## config.mk

```make
export PLATFORM = ihp-sg13g2
export DESIGN_NAME = cpu_step_ctrl
export DESIGN_NICKNAME = d
export VERILOG_FILES = /design/src/rtl/cpu_step_ctrl.sv
export SDC_FILE = /design/constraint.sdc
export NUM_CORES = 1
export LEC_CHECK = 0
export BUFFER_PORTS_ARGS = -buffer_cell sg13g2_buf_2
export CAP_MARGIN = 10
export CELL_PAD_IN_SITES_DETAIL_PLACEMENT = 2
export CELL_PAD_IN_SITES_GLOBAL_PLACEMENT = 2
export CORE_ASPECT_RATIO = 1.1
export CORE_MARGIN = 18
export CORE_UTILIZATION = 40
export CTS_CLUSTER_DIAMETER = 40
export DETAILED_ROUTE_END_ITERATION = 12
export GPL_ROUTABILITY_DRIVEN = 0
export PLACE_DENSITY_LB_ADDON = 0.25
export SLEW_MARGIN = 20
export SYNTH_ARGS = -nofsm -noshare
export SYNTH_HDL_FRONTEND = slang
export SYNTH_SLANG_ARGS = --single-unit
```

## constraint.sdc

```tcl
create_clock -name main_clk -period 1.7 [get_ports main_clk]
set_clock_uncertainty 0.2 [all_clocks]
set_input_delay 0.255 -clock main_clk [delete_from_list [all_inputs] [get_ports main_clk]]
set_output_delay 0.255 -clock main_clk [all_outputs]
set_load 0.02 [all_outputs]
```

## src/rtl/cpu_step_ctrl.sv

```systemverilog
// Run/step/halt gate for the divided CPU clock: turns slow_clk rising edges into
// single-cycle cpu_en pulses in the main_clk domain and counts the issued ticks.
module cpu_step_ctrl #(
   parameter int DEBOUNCE_CYCLES = 1000000,
   parameter int CNT_W           = 16
) (
   input  logic             main_clk,
   input  logic             reset,
   input  logic             slow_clk,
   input  logic             run_sw,
   input  logic             step_btn,
   input  logic             halt_req,
   output logic             cpu_en,
   output logic [1:0]       state,
   output logic [CNT_W-1:0] tick_count,
   output logic             halted
);

   localparam int DB_W = (DEBOUNCE_CYCLES > 2) ? $clog2(DEBOUNCE_CYCLES) : 1;
   localparam logic [DB_W-1:0] DB_LIMIT = DB_W'(DEBOUNCE_CYCLES - 1);

   localparam logic [1:0] IDLE     = 2'd0;
   localparam logic [1:0] RUN      = 2'd1;
   localparam logic [1:0] STEP_ARM = 2'd2;
   localparam logic [1:0] HALTED   = 2'd3;

   logic            s1, s2, s3;
   logic            r1, run_s;
   logic            b1, b2;
   logic [DB_W-1:0] db_cnt;
   logic            btn_db, btn_db_q;
   logic            rise, step_press;
   logic [1:0]      next_state;
   logic            pulse;

   // slow_clk and run_sw are asynchronous levels; the third slow_clk flop gives edge history
   always_ff @(posedge main_clk) begin
      if (reset) begin
         s1    <= 1'b0;
         s2    <= 1'b0;
         s3    <= 1'b0;
         r1    <= 1'b0;
         run_s <= 1'b0;
         b1    <= 1'b0;
         b2    <= 1'b0;
      end else begin
         s1    <= slow_clk;
         s2    <= s1;
         s3    <= s2;
         r1    <= run_sw;
         run_s <= r1;
         b1    <= step_btn;
         b2    <= b1;
      end
   end

   assign rise = s2 & ~s3;

   // A level change is accepted only after it persists for DEBOUNCE_CYCLES cycles
   always_ff @(posedge main_clk) begin
      if (reset) begin
         db_cnt   <= '0;
         btn_db   <= 1'b0;
         btn_db_q <= 1'b0;
      end else begin
         btn_db_q <= btn_db;
         if (b2 == btn_db) begin
            db_cnt <= '0;
         end else if (db_cnt == DB_LIMIT) begin
            btn_db <= ~btn_db;
            db_cnt <= '0;
         end else begin
            db_cnt <= db_cnt + DB_W'(1);
         end
      end
   end

   assign step_press = btn_db & ~btn_db_q;

   always_comb begin
      next_state = state;
      pulse      = 1'b0;
      case (state)
         IDLE: begin
            if (halt_req)        next_state = HALTED;
            else if (run_s)      next_state = RUN;
            else if (step_press) next_state = STEP_ARM;
         end
         RUN: begin
            if (halt_req)        next_state = HALTED;
            else if (!run_s)     next_state = IDLE;
            else                 pulse      = rise;
         end
         STEP_ARM: begin
            if (halt_req) begin
               next_state = HALTED;
            end else if (rise) begin
               pulse      = 1'b1;
               next_state = IDLE;
            end
         end
         HALTED: next_state = HALTED;
      endcase
   end

   // Halted is sticky; only reset brings the controller back to IDLE
   always_ff @(posedge main_clk) begin
      if (reset) begin
         state      <= IDLE;
         cpu_en     <= 1'b0;
         tick_count <= '0;
      end else begin
         state  <= next_state;
         cpu_en <= pulse;
         if (pulse) tick_count <= tick_count + CNT_W'(1);
      end
   end

   assign halted = (state == HALTED);

endmodule
```

==> Word-level counts from Yosys, hierarchy flattened <==
Index checks and enable logic that the tools add are counted.
{ "totals": {"reg_bits": 48, "input_bits": 6, "out_inout_bits": 20} }
{ "classes": {"muxes": 13, "eq_ne": 8, "bitwise_logic": 6, "n_addsub": 2, "n_reduce_logical": 4} }
{ "op_table": {"columns": ["cell", "count"], "rows": [
  ["adder 20 x 1 -> 20 bit (second input constant)", 1],
  ["equality test 20 bit (second input constant)", 1],
  ["adder 16 x 1 -> 16 bit (second input constant)", 1],
  ["two-way mux 2 bit", 7],
  ["case mux 2 bit (4 select lines)", 1],
  ["inequality test 3 bit (second input constant)", 2],
  ["equality test 2 bit (second input constant)", 2],
  ["two-way mux 1 bit", 4],
  ["inequality test 4 bit (second input constant)", 1],
  ["NOT 1 bit", 4],
  ["AND reduction 3 bit", 1],
  ["OR reduction 3 bit", 1],
  ["AND 1 bit", 2],
  ["equality test 2 x 1 -> 1 bit (second input constant)", 1],
  ["zero test 2 bit", 1],
  ["case mux 1 bit (2 select lines)", 1],
  ["AND reduction 2 bit", 1],
  ["equality test 1 bit", 1]
]} }

==> Longest topological paths before layout <==
Gate-level depths: netlist (run 1).
{ "depth": {"ltp_word": 6, "ltp_mapped": 6, "ltp_nobuf": 4} }

==> Worst setup path after synthesis (run 1) <==
Ideal clock, no wire load.
{ "synth_path": {"path_kind": "register -> register", "from": "reg tick_count[0]", "to": "reg tick_count[7]", "path_slack_ps": 436, "path_stages_with_launch": 7, "t_arrival_ps": 942, "path_cell_list": "dfrbpq_1 -> nand2_1 -> or3_1 -> buf_4 -> buf_8 -> nor4_1 -> mux2_1"} }
{ "synth_between": {"elab_chain_len": 1} }
{ "synth_lines": {"columns": ["element", "line_no", "text"], "rows": [
  ["from (decl)", "15", "output logic [CNT_W-1:0] tick_count,"],
  ["from (signal assigned)", "115", "if (pulse) tick_count <= tick_count + CNT_W'(1);"],
  ["adder 16 x 1 -> 16 bit", "115", null]
]} }
No other way between the ends.
A chain may end at the register's enable or synchronous reset.

==> Worst setup path in the final report (run 1) <==
{ "layout_path": {"from": "reg db_cnt[1]", "to": "reg db_cnt[17]"} }
{ "layout_between": {"elab_chain_len": 2, "word_cells_on_any_way": 3, "classes_between": "add/sub (1); eq/ne (1); reduce/logical (1)"} }
{ "layout_lines": {"columns": ["element", "line_no", "text"], "rows": [
  ["from (decl)", "30", "logic [DB_W-1:0] db_cnt;"],
  ["from (signal assigned)", "73", "db_cnt <= db_cnt + DB_W'(1);"],
  ["branches (longest 2 deep; another with adder 20 x 1 -> 20 bit)", null, null]
]} }
Several ways; the timed one is not identified.

==> flow_metrics.env, run 1 <==
export IMPL_status="finished clean"
export IMPL_seq_area_frac_synth_pct=52.36
export IMPL_layout_drive_gt1_share_pct=11.27
export IMPL_synth_area_sq_um=4491
export IMPL_routed_wl_mm=7.501
export IMPL_synth_top_area_share_pct=52.36
export IMPL_portBuffers=25
export IMPL_max_freq_mhz=693.9
export IMPL_place_ws_ns=0.2453
export IMPL_clk_latency_ns=0.23
export IMPL_seq_area_sq_um=2351
export IMPL_setup_viol=0
export IMPL_ys_ff_latch=48
export IMPL_synth_comb_area_leader="simple AND/OR/NAND/NOR gates"
export IMPL_grt_max_degree=9
export IMPL_post_route_min_period_ns=1.441
export IMPL_tapCellCount=0
export IMPL_start_util_pct=40.83
export IMPL_synth_compound_area_share_pct=2.949
export IMPL_ir_drop_mv=2.419
export IMPL_path_class="flip-flop to flip-flop"
export IMPL_syn2layout_area_growth_pct=16.53
export IMPL_cap_violations=0
export IMPL_yosys_warnings=1
export IMPL_setup_tns_final_ns=0
export IMPL_grt_pass1_wl_mm=12.97
export IMPL_die_area_sq_um=20160
export IMPL_cts_sinks=48
export IMPL_wire_per_inst_um=21.68
export IMPL_cts_resized_gates=0
export IMPL_path_clk_slew_ns=0.04
export IMPL_die_w_um=137.0
export IMPL_drtAntennaViolNets=0
export IMPL_final_core_util_pct=47.58
export IMPL_cp_startpoint="db_cnt[1]$_SDFF_PP0_"
export IMPL_largest_register="db_cnt"
export IMPL_route_metal3_wl_mm=2.757
export IMPL_vias=1840
export IMPL_yosysTopAreaCell="dfrbpq_1"
export IMPL_num_rows=29
export IMPL_wl_metal2_mm=4.664
export IMPL_cp_cell_sequence="and4_1 > nand4_1 > o21ai_1 > buf_1 > buf_2 > a21oi_1"
export IMPL_worst_slack_ns=0.2590
export IMPL_finalCritPeriodShare_pct=84.77
export IMPL_cp_end_kind="flip-flop"
export IMPL_slew_viol_final=0
export IMPL_overflow=0
export IMPL_largest_reg_flops=20
export IMPL_worst_pin_slew_ns=0.2446
export IMPL_crit_reg2reg_launch="db_cnt[1]$_SDFF_PP0_"
export IMPL_drcViolationCount=0
export IMPL_cts_tree="built"
export IMPL_vias_per_cell=5.318
export IMPL_finalHoldViolCount=0
export IMPL_dr_pass1_iters=4
export IMPL_critPathArrivalTime_ns=1.35
export IMPL_grt_pass1_vias=2086
export IMPL_cellPowerDensity_nw_per_um2=388.7
export IMPL_core_sq_um=11000
export IMPL_drt_iter0_markers=59
export IMPL_cts_max_path_buffers=2
export IMPL_synth_avg_cell_area_sq_um=17.54
export IMPL_top_level_ports=26
export IMPL_critPathLaunchType="flip-flop"
export IMPL_synth_area_leaders="dfrbpq_1, mux2_1, nor2_1, nor2b_1, xnor2_1"
export IMPL_grt_use_total_pct=5.600
export IMPL_synth_xor_xnor_area_share_pct=5.495
export IMPL_required_ns=1.61
export IMPL_cp_slowest_cell="and4_1"
export IMPL_cts_root_buffer="buf_4"
export IMPL_slew_limit_headroom_pct=90.25
export IMPL_worst_path_largest_cell_delay_ns=0.26
export IMPL_syn_inst=256
export IMPL_reg_top3="db_cnt (20), tick_count (16), state (2)"
export IMPL_rsz0062_at_grt="no"
export IMPL_antenna_found_initial=0
export IMPL_p_leak_uw=0.3650
export IMPL_dp_hpwl_mm=5.949
export IMPL_antenna_cells=0
export IMPL_die_h_um=147.1
export IMPL_synthSimpleGateAreaFrac_pct=28.28
export IMPL_hold_path_class="primary input to flip-flop"
export IMPL_numCtsBuffers=9
export IMPL_multiInputGateArea_sq_um=1921
export IMPL_cp_max_fo=8
export IMPL_nets=354
export IMPL_min_from="halt_req"
export IMPL_holdWs_ns=0.04031
export IMPL_htreeDepth=3
export IMPL_nFillCells=729
export IMPL_synth_mux_area_fraction_pct=6.061
export IMPL_drv_fanout=0
export IMPL_ys_types=28
export IMPL_routed_wl_metal4_um=78
[cell families (layout without fill, tap and decap cells)]
logic type | Yosys count | after routing
buffers and inverters | 25 | 68
and+or+nand+nor | 136 | 136
DFF | 48 | 48
AOI/OAI and AO/OA | 14 | 14
other | 1 | 48
xor gates and xnor gates | 17 | 17
muxes | 15 | 15
[cells in the final DEF, fill, tap and decap left out, drive strengths merged]
cell type,netlist,layout
a21oi,7,7
and2,5,5
and3,1,1
and4,3,3
buf,12,52
dfrbpq,48,48
dlygate4sd3,0,3
inv,13,13
mux2,15,15
nand2,10,10
nand2b,2,2
nand3,7,7
nand3b,2,2
nand4,11,11
nor2,37,37
nor2b,24,24
nor3,11,11
nor4,18,18
o21ai,7,7
or3,4,4
or4,1,1
tiehi,1,48
xnor2,14,14
xor2,3,3
[cell usage after synthesis (all sizes together)]
cell type	instances
and4	3
nand3	7
or3	4
and2	5
nor2b	24
o21ai	7
dfrbpq	48
a21oi	7
nand4	11
mux2	15
and3	1
nor2	37
nor4	18
or4	1
buf	12
nand2b	2
nand2	10
tiehi	1
xor2	3
nand3b	2
xnor2	14
nor3	11
inv	13
[worst max-delay path, delay by kind of cell (launching register included)]
family | cells | cell delay, ns
AND/OR/NAND/NOR | 2 | 0.39
flip-flops | 1 | 0.24
AO/OA/AOI/OAI | 2 | 0.18
buffers and inverters | 2 | 0.30
[repair_timing]
action                     4_1_cts  5_1_grt
setup endpoints to repair        0        0
hold buffers                     3        0
setup buffers                    0        0
hold endpoints to repair         3        0
[worst paths after layout]
path	endpoint	slack, ns	depth (start not counted)
max	db_cnt[17]$_SDFF_PP0_	0.26	6
min	state[1]$_SDFFE_PP0P_	0.04	3
max reg2reg	db_cnt[17]$_SDFF_PP0_	0.26	6
min reg2reg	s2$_SDFF_PP0_	0.06	1
[power by group]
part / internal [uW] / switching, uW / total, uW
logic: 23.9 / 42.5 / 66.4
registers: 1530 / 5.05 / 1540
clock network: 195 / 233 / 428
total: 1750 / 281 / 2030
[area by class of cell]
cell class              instances  area share, %
flip-flops and latches         48          44.94
multi-input cells             182          36.72
repair buffers                 46          7.836
tie cells                      48          6.657
clock buffers                   9          2.497
inverters                      13          1.352
[per-stage QoR]
stage | area (sq um) | std cells | total power, uW
2_1_floorplan | 4832 | 303 | 1602
6_report | 5233 | 346 | 2034
5_1_grt | 5233 | 346 | 2102
4_1_cts | 5233 | 346 | 2054
3_3_place_gp | 5053 | 334 | 1618
3_5_place_dp | 5053 | 334 | 1621
[per-layer routing]
metal	global-route usage, %	up-vias	part of all wire [%]
Metal1	-	1051	-
Metal5	0	-	0
Metal3	7.184	12	37
Metal2	16.58	777	62
Metal4	0	0	1.0
No activity file was read; power rests on OpenSTA's default activity.
==> run 2: changes to the inputs <==
==> constraint.sdc (replaced) <==
create_clock -name main_clk -period 1.4 [get_ports main_clk]
set_clock_uncertainty 0.2 [all_clocks]
set_input_delay 0.21 -clock main_clk [delete_from_list [all_inputs] [get_ports main_clk]]
set_output_delay 0.21 -clock main_clk [all_outputs]
set_load 0.02 [all_outputs]
==> flow_metrics.env, run 2 (synthesis results as in run 1) <==
export IMPL_status="finished clean"
export IMPL_worstRegToRegCells=6
export IMPL_hold_path_class="flip-flop to flip-flop"
export IMPL_post_route_min_period_ns=1.372
export IMPL_drtAntennaViolNets=0
export IMPL_grt_pass1_wl_mm=13.61
export IMPL_largest_register="db_cnt"
export IMPL_mostFrequentLayoutCell="tiehi"
export IMPL_routed_wl_mm=8.441
export IMPL_critPathArrivalTime_ns=1.29
export IMPL_portBuffers=25
export IMPL_wire_per_inst_um=22.57
export IMPL_rsz0062_at_grt="yes"
export IMPL_path_clk_slew_ns=0.05
export IMPL_endpoint="db_cnt[4]$_SDFF_PP0_"
export IMPL_nets=382
export IMPL_dp_cells=350
export IMPL_critPathLaunchType="flip-flop"
export IMPL_top_level_ports=26
export IMPL_cts_max_path_buffers=2
export IMPL_dr_pass1_iters=6
export IMPL_cp_startpoint="db_cnt[7]$_SDFF_PP0_"
export IMPL_dp_hpwl_mm=6.252
export IMPL_final_cell_mix="tiehi, dfrbpq_1, nor2_1"
export IMPL_final_cells=374
export IMPL_cp_slowest_cell="dfrbpq_1"
export IMPL_slew_viol_final=0
export IMPL_largest_reg_flops=20
export IMPL_cp_cell_sequence="nor4_1 > nand4_1 > o21ai_1 > buf_4 > buf_1 > nor2_1"
export IMPL_worstSetupPathDepth=6
export IMPL_core_sq_um=11000
export IMPL_grt_use_total_pct=5.879
export IMPL_seqPwrFrac_pct=74.9
export IMPL_die_area_sq_um=20160
export IMPL_setup_viol=0
export IMPL_finalCritPeriodShare_pct=98.00
export IMPL_critPathBufInv=2
export IMPL_finalHoldViolCount=0
export IMPL_power_switching_uw=358.0
export IMPL_antenna_cells=0
export IMPL_timing_rr_end="db_cnt[4]$_SDFF_PP0_"
export IMPL_cellPowerDensity_nw_per_um2=446.7
export IMPL_ir_drop_mv=3.429
export IMPL_cts_tree="built"
export IMPL_postLayoutCellArea_sq_um=5588
export IMPL_power_uw=2496
export IMPL_grt_max_degree=9
export IMPL_ff2ff_setup_slack_ns=0.03
export IMPL_drv_fanout=0
export IMPL_htreeDepth=3
export IMPL_die_w_um=137.0
export IMPL_overflow=0
export IMPL_tapCellCount=0
export IMPL_whs_path_depth=1
export IMPL_crit_reg2reg_launch="db_cnt[7]$_SDFF_PP0_"
export IMPL_syn2layout_area_growth_pct=24.44
export IMPL_antenna_found_initial=0
export IMPL_cp_max_fo=7
export IMPL_p_leak_uw=0.3489
export IMPL_drcViolationCount=0
export IMPL_cp_end_kind="flip-flop"
export IMPL_layout_drive_gt1_share_pct=16.04
export IMPL_grt_pass1_vias=2168
export IMPL_worst_pin_slew_ns=0.2580
export IMPL_path_class="flip-flop to flip-flop"
export IMPL_max_freq_mhz=728.9
export IMPL_cp_top_family="simple AND/OR/NAND/NOR gates"
export IMPL_clk_latency_ns=0.23
export IMPL_vias_per_cell=5.326
export IMPL_dpl_cell_area_sq_um=5198
export IMPL_start_util_pct=40.83
export IMPL_slew_limit_headroom_pct=89.71
export IMPL_swShare_pct=14.34
export IMPL_comb_power_share_pct=3.9
export IMPL_num_rows=29
export IMPL_die_h_um=147.1
export IMPL_required_ns=1.32
export IMPL_worst_path_largest_cell_delay_ns=0.23
export IMPL_holdWs_ns=0.06432
export IMPL_cts_sinks=48
export IMPL_drt_iter0_markers=70
export IMPL_reg_top3="db_cnt (20), tick_count (16), state (2)"
export IMPL_cts_root_buffer="buf_4"
export IMPL_pwr_share_clk_pct=21.3
export IMPL_vias=1992
export IMPL_p_int_uw=2138
export IMPL_numCtsBuffers=9
export IMPL_cap_violations=0
[run 2: how the worst min path moves through the flow]
stage	slack, ns	from	end
floorplan	0.05	b1$_SDFF_PP0_	b2$_SDFF_PP0_
global placement	0.05	s1$_SDFF_PP0_	s2$_SDFF_PP0_
detailed placement	0.05	b1$_SDFF_PP0_	b2$_SDFF_PP0_
CTS	0.07	b1$_SDFF_PP0_	b2$_SDFF_PP0_
global route	0.07	r1$_SDFF_PP0_	run_s$_SDFF_PP0_
finish	0.06	b1$_SDFF_PP0_	b2$_SDFF_PP0_
[run 2: timing repair]
item | 4_1_cts | 5_1_grt
setup endpoints to repair | 0 | 21
hold endpoints to repair | 6 | 0
setup buffers | 0 | 10
resized for setup | 0 | 16
hold buffers | 5 | 0
[run 2: area by class of cell]
type,count,area [sq um]
Clock buffer,9,130.6
Fill cell,713,5409
Inverter,13,70.76
Multi-Input combinational cell,182,2014
Sequential cell,48,2355
Tie cell,48,348.4
Timing Repair Buffer,74,669.5
[run 2: power groups by stage]
stage | logic, uW | registers [uW] | clock network (uW)
final | 96.2 | 1870 | 531
after floorplan | 51.3 | 1890 | 0
after global routing | 110 | 1870 | 606
after CTS | 86.9 | 1870 | 562
after detailed placement | 78.4 | 1890 | 0
after global placement | 76.4 | 1890 | 0
[run 2: layer usage]
layer	GRT usage [%]	wire (um)
Metal4	0	55
Metal2	16.62	5288
Metal5	0	0
Metal3	8.110	3098
[run 2: through the flow]
| stage | setup slack, ns | util, % | setup TNS (ns) |
|---|---|---|---|
| after floorplan | 0.1362 | - | 0 |
| after global placement | 0.06498 | 47.27 | 0 |
| after detailed placement | 0.04561 | 47.27 | 0 |
| after CTS | 0.03557 | 49.20 | 0 |
| after global routing | -0.07124 | 50.82 | -0.4995 |
| final | 0.02806 | 50.82 | 0 |
